## src/rtl/f2i_if.sv

```systemverilog
// Shared width/bias constants and the operand/result interface of the f2i converter.
package f2i_pkg;
  localparam int unsigned EXP_WIDTH   = 8;
  localparam int unsigned FRACT_WIDTH = 7;
  localparam int unsigned BIAS        = 127;
endpackage

interface f2i_if;
  logic                             valid_f2i_i;
  logic                             sgn_i;
  logic [f2i_pkg::EXP_WIDTH-1:0]   exp_i;
  logic [f2i_pkg::FRACT_WIDTH-1:0] fract_i;
  logic [f2i_pkg::EXP_WIDTH-1:0]   integer_o;
  logic [f2i_pkg::FRACT_WIDTH-1:0] fract_o;
  logic                             valid_f2i_o;
  logic                             busy_o;

  modport master (
    output valid_f2i_i, sgn_i, exp_i, fract_i,
    input  integer_o, fract_o, valid_f2i_o, busy_o
  );

  modport slave (
    input  valid_f2i_i, sgn_i, exp_i, fract_i,
    output integer_o, fract_o, valid_f2i_o, busy_o
  );
endinterface

```

## src/rtl/f2i.sv

```systemverilog
// Iterative float-to-fixed converter: one shift per cycle, then sign, then registered result.
// Optional macro F2I_ROUND_EN keeps a guard bit on right shifts and rounds half up on magnitude.
module f2i
  import f2i_pkg::*;
(
  input  logic clk,
  input  logic rst,
  f2i_if.slave bus
);

  localparam int unsigned FIX_W = EXP_WIDTH + FRACT_WIDTH;
  localparam int unsigned CNT_W = $clog2(FRACT_WIDTH + 2);
  localparam int unsigned E_W   = EXP_WIDTH + 2;

  localparam logic signed [E_W-1:0] BIAS_S    = E_W'(BIAS);
  localparam logic signed [E_W-1:0] E_SAT     = E_W'(EXP_WIDTH - 1);
  localparam logic signed [E_W-1:0] E_MIN     = E_W'(-(FRACT_WIDTH + 1));
  localparam logic [CNT_W-1:0]      CLAMP_CNT = CNT_W'(FRACT_WIDTH + 1);

  typedef enum logic [1:0] {
    IDLE,
    SHIFT,
    SIGN,
    DONE
  } state_t;

  state_t                 state_q, state_nxt;
  logic [FIX_W-1:0]       acc_q, acc_nxt;
  logic [CNT_W-1:0]       cnt_q, cnt_nxt;
  logic                   left_q, left_nxt;
  logic                   sgn_q, sgn_nxt;
  logic                   sat_q, sat_nxt;
  logic [EXP_WIDTH-1:0]   int_q, int_nxt;
  logic [FRACT_WIDTH-1:0] frc_q, frc_nxt;
  logic                   valid_q, valid_nxt;
`ifdef F2I_ROUND_EN
  logic                   guard_q, guard_nxt;
`endif

  logic signed [E_W-1:0]  e_in;
  logic [E_W-1:0]         e_mag;
  logic [FIX_W-1:0]       mag;

  always_ff @(posedge clk or negedge rst) begin
    if (!rst) begin
      state_q <= IDLE;
      acc_q   <= '0;
      cnt_q   <= '0;
      left_q  <= 1'b0;
      sgn_q   <= 1'b0;
      sat_q   <= 1'b0;
      int_q   <= '0;
      frc_q   <= '0;
      valid_q <= 1'b0;
`ifdef F2I_ROUND_EN
      guard_q <= 1'b0;
`endif
    end else begin
      state_q <= state_nxt;
      acc_q   <= acc_nxt;
      cnt_q   <= cnt_nxt;
      left_q  <= left_nxt;
      sgn_q   <= sgn_nxt;
      sat_q   <= sat_nxt;
      int_q   <= int_nxt;
      frc_q   <= frc_nxt;
      valid_q <= valid_nxt;
`ifdef F2I_ROUND_EN
      guard_q <= guard_nxt;
`endif
    end
  end

  always_comb begin
    state_nxt = state_q;
    acc_nxt   = acc_q;
    cnt_nxt   = cnt_q;
    left_nxt  = left_q;
    sgn_nxt   = sgn_q;
    sat_nxt   = sat_q;
    int_nxt   = int_q;
    frc_nxt   = frc_q;
    valid_nxt = 1'b0;
`ifdef F2I_ROUND_EN
    guard_nxt = guard_q;
    mag       = acc_q + FIX_W'(guard_q);
`else
    mag       = acc_q;
`endif
    e_in  = $signed({2'b00, bus.exp_i}) - BIAS_S;
    e_mag = e_in[E_W-1] ? $unsigned(-e_in) : $unsigned(e_in);

    unique case (state_q)
      IDLE: begin
        if (bus.valid_f2i_i) begin
          sgn_nxt  = bus.sgn_i;
          left_nxt = (e_in > 0);
          sat_nxt  = 1'b0;
          acc_nxt  = {{(EXP_WIDTH-1){1'b0}}, 1'b1, bus.fract_i};
          cnt_nxt  = CNT_W'(e_mag);
`ifdef F2I_ROUND_EN
          guard_nxt = 1'b0;
`endif
          if (bus.exp_i == '0) begin
            acc_nxt = '0;
            cnt_nxt = '0;
          end else if (bus.exp_i == '1 || e_in >= E_SAT) begin
            // Saturated value is final: SIGN leaves it untouched.
            sat_nxt = 1'b1;
            cnt_nxt = '0;
            acc_nxt = bus.sgn_i ? {1'b1, {(FIX_W-1){1'b0}}} : {1'b0, {(FIX_W-1){1'b1}}};
          end else if (e_in < E_MIN) begin
            // Too small to reach any output bit; shifting zero keeps latency and guard at 0.
            acc_nxt = '0;
            cnt_nxt = CLAMP_CNT;
          end
          state_nxt = SHIFT;
        end
      end
      SHIFT: begin
        if (cnt_q != '0) begin
          if (left_q) begin
            acc_nxt = acc_q << 1;
          end else begin
            acc_nxt = acc_q >> 1;
`ifdef F2I_ROUND_EN
            guard_nxt = acc_q[0];
`endif
          end
          cnt_nxt = cnt_q - CNT_W'(1);
        end else begin
          state_nxt = SIGN;
        end
      end
      SIGN: begin
        if (!sat_q) begin
          acc_nxt = sgn_q ? (FIX_W'(0) - mag) : mag;
        end
        state_nxt = DONE;
      end
      DONE: begin
        int_nxt   = acc_q[FIX_W-1:FRACT_WIDTH];
        frc_nxt   = acc_q[FRACT_WIDTH-1:0];
        valid_nxt = 1'b1;
        state_nxt = IDLE;
      end
      default: state_nxt = IDLE;
    endcase
  end

  assign bus.integer_o   = int_q;
  assign bus.fract_o     = frc_q;
  assign bus.valid_f2i_o = valid_q;
  assign bus.busy_o      = (state_q != IDLE);

endmodule

```

## src/flat_wrapper.sv

```systemverilog
// flat-port wrapper written by rule: the top's interface ports become plain ports
module f2i_flat import f2i_pkg::*;
  (clk, rst, bus_valid_f2i_i, bus_sgn_i, bus_exp_i, bus_fract_i, bus_integer_o, bus_fract_o, bus_valid_f2i_o, bus_busy_o);
  f2i_if bus_i ();
  input  logic clk;
  input  logic rst;
  input wire logic [$bits(bus_i.valid_f2i_i)-1:0] bus_valid_f2i_i;
  input wire logic [$bits(bus_i.sgn_i)-1:0] bus_sgn_i;
  input wire logic [$bits(bus_i.exp_i)-1:0] bus_exp_i;
  input wire logic [$bits(bus_i.fract_i)-1:0] bus_fract_i;
  output wire logic [$bits(bus_i.integer_o)-1:0] bus_integer_o;
  output wire logic [$bits(bus_i.fract_o)-1:0] bus_fract_o;
  output wire logic [$bits(bus_i.valid_f2i_o)-1:0] bus_valid_f2i_o;
  output wire logic [$bits(bus_i.busy_o)-1:0] bus_busy_o;
  assign bus_i.valid_f2i_i = bus_valid_f2i_i;
  assign bus_i.sgn_i = bus_sgn_i;
  assign bus_i.exp_i = bus_exp_i;
  assign bus_i.fract_i = bus_fract_i;
  assign bus_integer_o = bus_i.integer_o;
  assign bus_fract_o = bus_i.fract_o;
  assign bus_valid_f2i_o = bus_i.valid_f2i_o;
  assign bus_busy_o = bus_i.busy_o;
  f2i u_core (.clk(clk), .rst(rst), .bus(bus_i));
endmodule
```

## config.mk

```make
export PLATFORM = ihp-sg13g2
export DESIGN_NAME = f2i_flat
export DESIGN_NICKNAME = d
export VERILOG_FILES = /design/src/rtl/f2i_if.sv /design/src/rtl/f2i.sv /design/src/flat_wrapper.sv
export SDC_FILE = /design/constraint.sdc
export NUM_CORES = 1
export LEC_CHECK = 0
export BUFFER_PORTS_ARGS = -buffer_cell sg13g2_buf_2
export CORE_UTILIZATION = 45
export DETAILED_ROUTE_END_ITERATION = 10
export GPL_TIMING_DRIVEN = 0
export PLACE_DENSITY_LB_ADDON = 0.25
export SLEW_MARGIN = 20
export SYNTH_ARGS = -nofsm -noshare
export SYNTH_HDL_FRONTEND = slang
export SYNTH_SLANG_ARGS = --single-unit
```

## constraint.sdc

```tcl
create_clock -name clk -period 2.9 [get_ports clk]
set_input_delay 0.58 -clock clk [delete_from_list [all_inputs] [get_ports clk]]
set_output_delay 0.58 -clock clk [all_outputs]
set_load 0.02 [all_outputs]
```

==> results.json, run 1 <==
{
  "status": "finished, final reports clean",
  "die-area_um2": 17600,
  "area_delta_synth_final_pct": 13.5,
  "hpwl_um": 6850,
  "r2r-end": "u_core.acc_q[13]$_DFFE_PN0P_",
  "critPathMostFrequentCell": "buf_4",
  "crit_chain": "buf_4 > buf_1 > nor2b_1 > buf_4 > buf_1 > a221oi_1 > a21o_1 > buf_4 > buf_4 > buf_1 > o21ai_1 > o21ai_1",
  "crit_path_end_kind": "register",
  "holdPathEnd": "u_core.bus.integer_o[0]$_DFFE_PN0P_",
  "total_power_mw": 2.42,
  "cts_sinks": 40,
  "vdd_drop_max_v": 0.00860,
  "period_needed_ns": 1.68,
  "whs_ns": 0.282,
  "fp.dieW_um": 133,
  "clock_tree.root_cell": "buf_4",
  "fillers": 523,
  "grt_max_degree": 9,
  "cts_resized": 0,
  "layout-drive-gt1-share_pct": 17.0,
  "clock_path_buffers": 2,
  "port_buffers": 35,
  "fmax_ghz": 0.597,
  "yosysUniqueCellTypes": 29,
  "pin_count": 36,
  "drtIter0Drc": 185,
  "maxSlewHeadroom_pct": 85.3,
  "ant_nets": 0,
  "hp-class": "reg2reg",
  "track_usage_pct": 7.24,
  "fin_setup_tns_ns": 0,
  "crit-reg2reg-launch": "u_core.state_q[1]$_DFFE_PN0P_",
  "mappedNetlistNets": 293,
  "hold_viol": 0,
  "arrival_ns": 1.76,
  "routabilityCongestion": 0.512,
  "path_max_fanout": 8,
  "critPathKind": "reg2reg",
  "ys_warn_count": 1,
  "dp_cells": 327,
  "drv_fanout": 0,
  "cts_setup_buffers": 0,
  "synth_cells": 274,
  "layout.nets": 357,
  "ys_seq_area_share_pct": 45.7,
  "setup_viol_count_final": 0,
  "routedWlPerCell_um": 26.4,
  "syn_area_um2": 4280,
  "p_leak_nw": 293,
  "routed_wl_um": 8880,
  "hold_start": "u_core.bus.integer_o[0]$_DFFE_PN0P_",
  "final_max_slew_viol_count": 0,
  "fp-row-count": 25,
  "h-tree-depth": 3,
  "numCtsBuffers": 9,
  "tightest_slew_ns": 0.368,
  "rsz0062_at_grt": "false",
  "core_area_um2": 9160,
  "start_util_pct": 46.8,
  "cp-start-kind": "register",
  "cts_hold_buf": 0,
  "cts_tree": "built",
  "dr.pass1.iters": 4,
  "p_per_area_nw_per_um2": 499,
  "clk_latency_ns": 0.23,
  "post_dp_cell_area_um2": 4730,
  "num_tap_cells": 0,
  "holdPathStages": 2,
  "critPathRequiredTime_ns": 2.98,
  "via_per_inst": 6.57,
  "fin_crit_sh_pct": 57.8,
  "cpPeakStageDelay_ns": 0.18,
  "reg2regPathDepth": 12,
  "r2r_setup_slack_ns": 1.22,
  "final_area_um2": 4860,
  "drv_cap": 0,
  "cts.clk_slew.worst_paths_ns": 0.04,
  "vias": 2207,
  "grt-ovfl-total": 0,
  "insertedDiodeCount": 0,
  "synth-seq-cells": 40,
  "grt_antenna_before_repair": 0,
  "dieHeight_um": 133,
  "drcViolationCount": 0,
  "synth_area_per_cell_um2": 15.6,
  "stdcell_count": 336,
  "grt_pass1_vias": 2265,
  "grt_pass1_wl_um": 14200,
  "clock_skew_ns": 0.0104,
  "slowest_stage": "dfrbpq_1"
}
routing by layer:
layer	vias to the layer above	global-route usage (%)	wire length, um
Metal1	1133	-	-
Metal2	1000	18.5	4260
Metal3	72	11.3	4120
Metal4	2	0	449
Metal5	-	0	39
flip-flops by register name, indices dropped and copies added, names as in the netlist:
name	flops
u_core.acc_q	15
u_core.state_q	2
u_core.sgn_q	1
u_core.sat_q	1
u_core.left_q	1
u_core.bus.integer_o	8
u_core.bus.valid_f2i_o	1
u_core.bus.fract_o	7
u_core.cnt_q	4
placed cells by master (no fill, tap or decap):
| cell type | netlist | final |
|---|---|---|
| nand4_1 | 2 | 2 |
| dfrbpq_1 | 40 | 40 |
| nor3_1 | 12 | 12 |
| buf_1 | 8 | 26 |
| and4_1 | 1 | 1 |
| a21o_1 | 7 | 7 |
| nor2b_1 | 3 | 3 |
| a221oi_1 | 12 | 12 |
| o21ai_1 | 32 | 32 |
| nand3b_1 | 1 | 1 |
| nand2_1 | 31 | 31 |
| nor4_2 | 3 | 3 |
| nand2b_1 | 8 | 8 |
| buf_4 | 5 | 14 |
| inv_1 | 16 | 16 |
| a21oi_1 | 13 | 13 |
| nor2b_2 | 1 | 1 |
| and2_1 | 5 | 5 |
| mux2_2 | 1 | 1 |
| buf_2 | 2 | 37 |
| and3_1 | 1 | 1 |
| nor4_1 | 4 | 4 |
| a22oi_1 | 12 | 12 |
| nand2_2 | 1 | 1 |
| mux2_1 | 12 | 12 |
| xnor2_1 | 7 | 7 |
| or2_1 | 4 | 4 |
| nor2_1 | 19 | 19 |
| nand3_1 | 11 | 11 |
through the flow:
step	util [%]	setup WS [ns]
after CTS	53.1	1.21
after detailed placement	51.6	1.12
after global placement	50.2	1.17
after floorplan	-	1.46
final	53.1	1.22
after global routing	53.1	1.06
cells in the mapped netlist, drive strengths merged:
cell    instances  area [um^2]
nand4           2         21.8
a21o            7         88.9
nand3b          1         12.7
inv            16         87.1
xnor2           7          102
a221oi         12          174
and4            1         14.5
nand3          11         99.8
nor2b           4         39.9
a21oi          13          118
nor3           12          109
nand2b          8         72.6
buf            15          149
nor4            7          109
nand2          32          236
nor2           19          138
dfrbpq         40         1960
and3            1         12.7
or2             4         36.3
mux2           13          238
o21ai          32          290
and2            5         45.4
a22oi          12          130
worst max path at each step:
| stage | startpoint | endpoint | slack [ns] | cells past startpoint |
|---|---|---|---|---|
| 6_report | u_core.state_q[1]$_DFFE_PN0P_ | u_core.acc_q[13]$_DFFE_PN0P_ | 1.22 | 12 |
| 2_1_floorplan | bus_exp_i[6] | u_core.acc_q[3]$_DFFE_PN0P_ | 1.46 | 6 |
| 3_5_place_dp | bus_exp_i[6] | u_core.acc_q[3]$_DFFE_PN0P_ | 1.12 | 8 |
| 3_3_place_gp | bus_exp_i[7] | u_core.acc_q[11]$_DFFE_PN0P_ | 1.17 | 7 |
| 5_1_grt | u_core.state_q[1]$_DFFE_PN0P_ | u_core.acc_q[13]$_DFFE_PN0P_ | 1.06 | 10 |
| 4_1_cts | u_core.state_q[1]$_DFFE_PN0P_ | u_core.acc_q[13]$_DFFE_PN0P_ | 1.21 | 10 |
kinds of logic (layout without fill, tap and decap cells):
logic type	after synthesis	in the layout	share of synthesized area, %
AO/OA/AOI/OAI	76	76	18.7
XOR/XNOR	7	7	2.37
buffers and inverters	31	93	5.51
flip-flops	40	40	45.7
multiplexers	13	13	5.55
AND/OR/NAND/NOR	107	107	22.1
critical path: cells and delay by family, from the launching register on:
kind / cells / cell delay [ns]
buffers and inverters: 7 / 0.85
DFF: 1 / 0.18
and+or+nand+nor: 1 / 0.06
AOI/OAI and AO/OA: 4 / 0.43
power breakdown:
group	internal, mW	switching, mW
clock	0.114	0.118
sequential	1.10	0.137
combinational	0.425	0.527
total	1.64	0.782
final cells by class:
class	count	area, um^2	share of cell area [%]
buffer	15	149	3.06
timing repair buffer	53	448	9.22
sequential	40	1960	40.3
inverter	16	87.1	1.79
clock buffer	9	131	2.69
multi-input combinational	203	2090	42.9
Note: power is estimated with default switching activity, not from simulation.
==> inputs of run 2 (changes only) <==
- ABC_AREA: not set -> 1
- clock period: 2.9 -> 1.7 ns (I/O delays scaled with it)
==> results.json, run 2 <==
{
  "crit-reg2reg-launch": "u_core.acc_q[0]$_DFFE_PN0P_",
  "clock_path_buffers": 2,
  "syn_area_um2": 4030,
  "drtIter0Drc": 116,
  "critPathKind": "reg2reg",
  "dieHeight_um": 130,
  "p_leak_nw": 259,
  "clk_latency_ns": 0.23,
  "critPathRequiredTime_ns": 1.80,
  "final_max_slew_viol_count": 0,
  "layout.nets": 371,
  "hpwl_um": 6500,
  "start_util_pct": 47.2,
  "synth_area_leaders": "dfrbpq_1 49%, nand2_1 8.8%, o21ai_1 7.0%, a21oi_1 6.5%, inv_1 5.3%",
  "synth_top_cell_area_share_pct": 48.6,
  "numCtsBuffers": 9,
  "cts_tree": "built",
  "post_dp_cell_area_um2": 4470,
  "drv_cap": 0,
  "cts.clk_slew.worst_paths_ns": 0.04,
  "final_common_cell": "nand2_1",
  "yosysMostFrequentCell": "nand2_1",
  "num_tap_cells": 0,
  "grt_max_degree": 9,
  "fin_setup_tns_ns": 0,
  "fp-row-count": 24,
  "reg2regPathDepth": 10,
  "r2r-end": "u_core.acc_q[14]$_DFFE_PN0P_",
  "preCtsSetupSlack_ns": -0.0106,
  "largest_reg_flops": 15,
  "core_area_um2": 8530,
  "r2r_setup_slack_ns": 0.17,
  "stdcell_count": 350,
  "path_max_fanout": 4,
  "mappedNetlistNets": 306,
  "routed_wl_um": 8210,
  "vias": 2090,
  "cts_sinks": 40,
  "fp.dieW_um": 130,
  "routabilityCongestion": 0.485,
  "drcViolationCount": 0,
  "vdd_drop_max_v": 0.00831,
  "cp-start-kind": "register",
  "grt_pass1_vias": 2238,
  "area_delta_synth_final_pct": 14.6,
  "grt-ovfl-total": 0,
  "insertedDiodeCount": 0,
  "synth_ff_type": "dfrbpq_1",
  "yosysUniqueCellTypes": 24,
  "h-tree-depth": 3,
  "fin_crit_sh_pct": 89.9,
  "crit_start": "u_core.acc_q[0]$_DFFE_PN0P_",
  "crit_path_end_kind": "register",
  "pin_count": 36,
  "synth_area_per_cell_um2": 14.0,
  "status": "finished, final reports clean",
  "die-area_um2": 16800,
  "synth_largest_area_cell": "dfrbpq_1",
  "maxSlewHeadroom_pct": 88.7,
  "clock_skew_ns": 0.00413,
  "fmax_ghz": 0.655,
  "grt_pass1_wl_um": 13300,
  "ant_nets": 0,
  "cp-endpoint": "u_core.acc_q[14]$_DFFE_PN0P_",
  "final_area_um2": 4620,
  "drv_fanout": 0,
  "hp-class": "in2reg",
  "setup_viol_count_final": 0,
  "tightest_slew_ns": 0.283,
  "regMostFlops": "u_core.acc_q",
  "hold_viol": 0,
  "period_needed_ns": 1.53,
  "synth_top_cells_by_count": "49 x nand2_1, 40 x dfrbpq_1, 39 x inv_1, 31 x o21ai_1, 29 x a21oi_1",
  "ys_seq_area_share_pct": 48.6,
  "track_usage_pct": 6.93,
  "rsz0062_at_grt": "false",
  "dr.pass1.iters": 4,
  "layout-drive-gt1-share_pct": 14.6,
  "layout_common_cells": "49 x nand2_1, 40 x dfrbpq_1, 39 x inv_1, 36 x buf_2, 31 x o21ai_1",
  "routedWlPerCell_um": 23.4,
  "grt_antenna_before_repair": 0,
  "via_per_inst": 5.97,
  "arrival_ns": 1.63,
  "dp_cells": 338,
  "synth_cells": 287,
  "cts_resized": 0,
  "p_per_area_nw_per_um2": 914,
  "synth-seq-cells": 40,
  "setup_ws_ns": 0.172,
  "ys_warn_count": 1,
  "port_buffers": 35,
  "clock_tree.root_cell": "buf_4"
}
-- run 2: cell types whose count changed after synthesis, moves of 5 or more --
cell,change
a21o_1,-6
a21oi_1,+16
a221oi_1,-7
and2_1,-5
inv_1,+23
mux2_1,-11
nand2_1,+18
nand2b_1,-7
-- run 2: worst max-delay path: stages, from the launching register on --
cell	delay (ns)
dfrbpq_1	0.22
nor2_2	0.12
nand4_1	0.19
nor3_2	0.17
nand4_1	0.14
buf_2	0.11
nor3_2	0.13
nand3_1	0.13
nand2_1	0.05
nand3_1	0.07
a21oi_1	0.07
-- run 2: how the worst min path moves through the flow --
| stage | startpoint | end | slack [ns] | cells after the start |
|---|---|---|---|---|
| floorplan | u_core.sat_q$_DFFE_PN0P_ | u_core.sat_q$_DFFE_PN0P_ | 0.28 | 2 |
| global placement | u_core.bus.integer_o[4]$_DFFE_PN0P_ | u_core.bus.integer_o[4]$_DFFE_PN0P_ | 0.28 | 2 |
| detailed placement | u_core.bus.fract_o[4]$_DFFE_PN0P_ | u_core.bus.fract_o[4]$_DFFE_PN0P_ | 0.28 | 2 |
| CTS | bus_fract_i[5] | u_core.acc_q[5]$_DFFE_PN0P_ | 0.27 | 3 |
| global route | bus_fract_i[6] | u_core.acc_q[6]$_DFFE_PN0P_ | 0.26 | 3 |
| finish | bus_fract_i[5] | u_core.acc_q[5]$_DFFE_PN0P_ | 0.28 | 3 |
-- run 2: stage by stage --
step / utilization [%] / total power [mW] / hold WS (ns)
floorplan: - / 3.25 / 0.281
global placement: 51.0 / 3.72 / 0.276
detailed placement: 52.3 / 3.83 / 0.281
CTS: 53.8 / 4.24 / 0.271
global route: 54.1 / 4.53 / 0.265
finish: 54.1 / 4.22 / 0.282
-- run 2: final cells by class --
type / instances / area (um^2)
plain buffers: 10 / 79.8
inverters: 41 / 227
flip-flops and latches: 40 / 1960
clock buffers: 9 / 131
fillers: 522 / 3920
multi-input cells: 196 / 1770
repair buffers: 54 / 457
-- run 2: cell families after synthesis --
logic type,count (synthesis),share of synthesized area (%)
AO/OA/AOI/OAI,81,19.7
XOR/XNOR,3,1.08
AND/OR/NAND/NOR,111,22.6
multiplexers,1,0.450
buffers and inverters,51,7.61
flip-flops,40,48.6
-- run 2: where the power goes --
part	total (mW)	switching, mW	internal (mW)
clock	0.401	0.207	0.194
sequential	2.14	0.183	1.96
combinational	1.68	1.08	0.600
-- run 2: layer usage --
layer   share of wire (%)  global-route usage (%)  vias up  wire [um]
Metal5                  0                       0        -          0
Metal4                4.2                   0.111        0        346
Metal3                 44                    11.1       54       3610
Metal2                 52                    17.3      905       4250
Metal1                  -                       -     1131          -
-- run 2: repair_timing --
action                                 in CTS  in global routing
setup buffers                               0                  3
setup endpoints to repair                   0                  9
endpoints found under the hold margin       0                  0
hold buffers                                0                  0
==> inputs of run 3 (changes only) <==
- CTS_BUF_LIST: not set -> sg13g2_buf_16
==> results.json, run 3 (same netlist as run 2, synthesis figures left out) <==
{
  "crit_path_end_kind": "register",
  "clkPwrFrac_pct": 21.7,
  "fillers": 503,
  "clk_latency_ns": 0.16,
  "start_util_pct": 47.2,
  "cts.clk_slew.worst_paths_ns": 0.02,
  "layout.nets": 371,
  "setup_viol_count_final": 0,
  "grt_pass1_wl_um": 13400,
  "total_power_mw": 4.90,
  "fin_util_pct": 57.4,
  "period_needed_ns": 1.56,
  "num_tap_cells": 0,
  "cpPeakStageDelay_ns": 0.22,
  "die-area_um2": 16800,
  "dp_cells": 338,
  "h-tree-depth": 3,
  "port_buffers": 35,
  "largest_reg_flops": 15,
  "layout_common_cells": "49 x nand2_1, 40 x dfrbpq_1, 39 x inv_1, 36 x buf_2, 31 x o21ai_1",
  "cts_tree": "built",
  "fmax_ghz": 0.643,
  "hpwl_um": 6500,
  "via_per_inst": 6.15,
  "arrival_ns": 1.59,
  "tightest_slew_ns": 0.283,
  "whs_ns": 0.285,
  "path_max_fanout": 4,
  "fin_setup_tns_ns": 0,
  "layout-drive-gt1-share_pct": 14.6,
  "slowest_stage": "nand4_1",
  "hp-class": "reg2reg",
  "crit_chain": "nor2_2 > nand4_1 > nor3_2 > nand4_1 > buf_2 > nor3_2 > nand3_1 > nand2_1 > nand3_1 > a21oi_1",
  "clock_path_buffers": 2,
  "insertedDiodeCount": 0,
  "p_per_area_nw_per_um2": 1000,
  "dr.pass1.iters": 4,
  "ant_nets": 0,
  "p_switching_mw": 1.57,
  "seqPwrFrac_pct": 43.8,
  "cp-start-kind": "register",
  "fp-row-count": 24,
  "final_common_cell": "nand2_1",
  "clock_skew_ns": 0.000726,
  "p_leak_nw": 250,
  "routedWlPerCell_um": 23.7,
  "track_usage_pct": 6.96,
  "maxSlewHeadroom_pct": 88.7,
  "area_delta_synth_final_pct": 21.5,
  "dieHeight_um": 130,
  "vias": 2151,
  "regMostFlops": "u_core.acc_q",
  "intPower_mw": 3.33,
  "cts_hold_buf": 0,
  "path_delay_family": "simple AND/OR/NAND/NOR gates",
  "cts_sinks": 40,
  "grt_pass1_vias": 2245,
  "rsz0062_at_grt": "true",
  "fp.dieW_um": 130,
  "drcViolationCount": 0,
  "power_frac_comb_pct": 34.5,
  "hold_viol": 0,
  "vdd_drop_max_v": 0.00700,
  "numCtsBuffers": 9,
  "grt-ovfl-total": 0,
  "final_max_slew_viol_count": 0,
  "drv_cap": 0,
  "status": "finished, final reports clean",
  "clock_tree.root_cell": "buf_16",
  "routabilityCongestion": 0.485,
  "pin_count": 36,
  "grt_antenna_before_repair": 0,
  "critPathBufInv": 1,
  "drtIter0Drc": 115,
  "seq_area_um2": 1960,
  "p_sw_share_pct": 32.0,
  "core_area_um2": 8530,
  "multi_input_area_um2": 1770,
  "grt_max_degree": 9,
  "routed_wl_um": 8290,
  "critPathRequiredTime_ns": 1.73,
  "critPathKind": "reg2reg",
  "drv_fanout": 0,
  "fin_crit_sh_pct": 91.5,
  "stdcell_count": 350
}
-- run 3: per-layer routing --
layer / wire length, um / global-route usage, % / part of all wire (%) / vias up
Metal5: 8 / 0 / 0.096 / -
Metal4: 350 / 0.111 / 4.2 / 6
Metal3: 3620 / 11.1 / 44 / 68
Metal2: 4320 / 17.5 / 52 / 944
Metal1: - / - / - / 1133
-- run 3: stage by stage --
step	instance area, um^2	setup WS (ns)
3_5_place_dp	4470	-0.0106
2_1_floorplan	4030	0.384
6_report	4900	0.144
5_1_grt	4900	-0.00676
4_1_cts	4870	0.0888
3_3_place_gp	4350	0.0906
-- run 3: power by group through the flow --
stage | Sequential [mW] | Clock, mW | Combinational (mW)
4_1_cts | 2.15 | 1.08 | 1.69
2_1_floorplan | 2.22 | 0 | 1.03
3_5_place_dp | 2.15 | 0 | 1.68
6_report | 2.15 | 1.06 | 1.69
5_1_grt | 2.18 | 1.11 | 1.91
3_3_place_gp | 2.14 | 0 | 1.58
-- run 3: worst min-delay path, cell delays in order (launching register included) --
cell      delay, ns
dfrbpq_1       0.17
nand2_1        0.04
o21ai_1        0.04
-- run 3: area by class of cell --
class	count	area share [%]
multi-input combinational	196	36.1
buffer	10	1.63
inverter	41	4.63
clock buffer	9	8.34
timing repair buffer	54	9.34
sequential	40	40.0
-- run 3: timing repair --
action                                 CTS  global route
resized for setup                        0             0
endpoints found under the hold margin    0             0
setup buffers                            0             3
setup endpoints to repair                0             9
-- run 3: final timing paths --
| check | start | endpoint | slack, ns | cells after the start |
|---|---|---|---|---|
| min in group asynchronous | rst | u_core.bus.integer_o[4]$_DFFE_PN0P_ | 0.51 | 2 |
| worst min-delay path | u_core.bus.integer_o[2]$_DFFE_PN0P_ | u_core.bus.integer_o[2]$_DFFE_PN0P_ | 0.29 | 2 |
| max in group asynchronous | rst | u_core.acc_q[1]$_DFFE_PN0P_ | 0.64 | 4 |
| worst min register to register | u_core.bus.integer_o[2]$_DFFE_PN0P_ | u_core.bus.integer_o[2]$_DFFE_PN0P_ | 0.29 | 2 |
| worst max-delay path | u_core.acc_q[0]$_DFFE_PN0P_ | u_core.acc_q[14]$_DFFE_PN0P_ | 0.14 | 10 |
| worst max register to register | u_core.acc_q[0]$_DFFE_PN0P_ | u_core.acc_q[14]$_DFFE_PN0P_ | 0.14 | 10 |
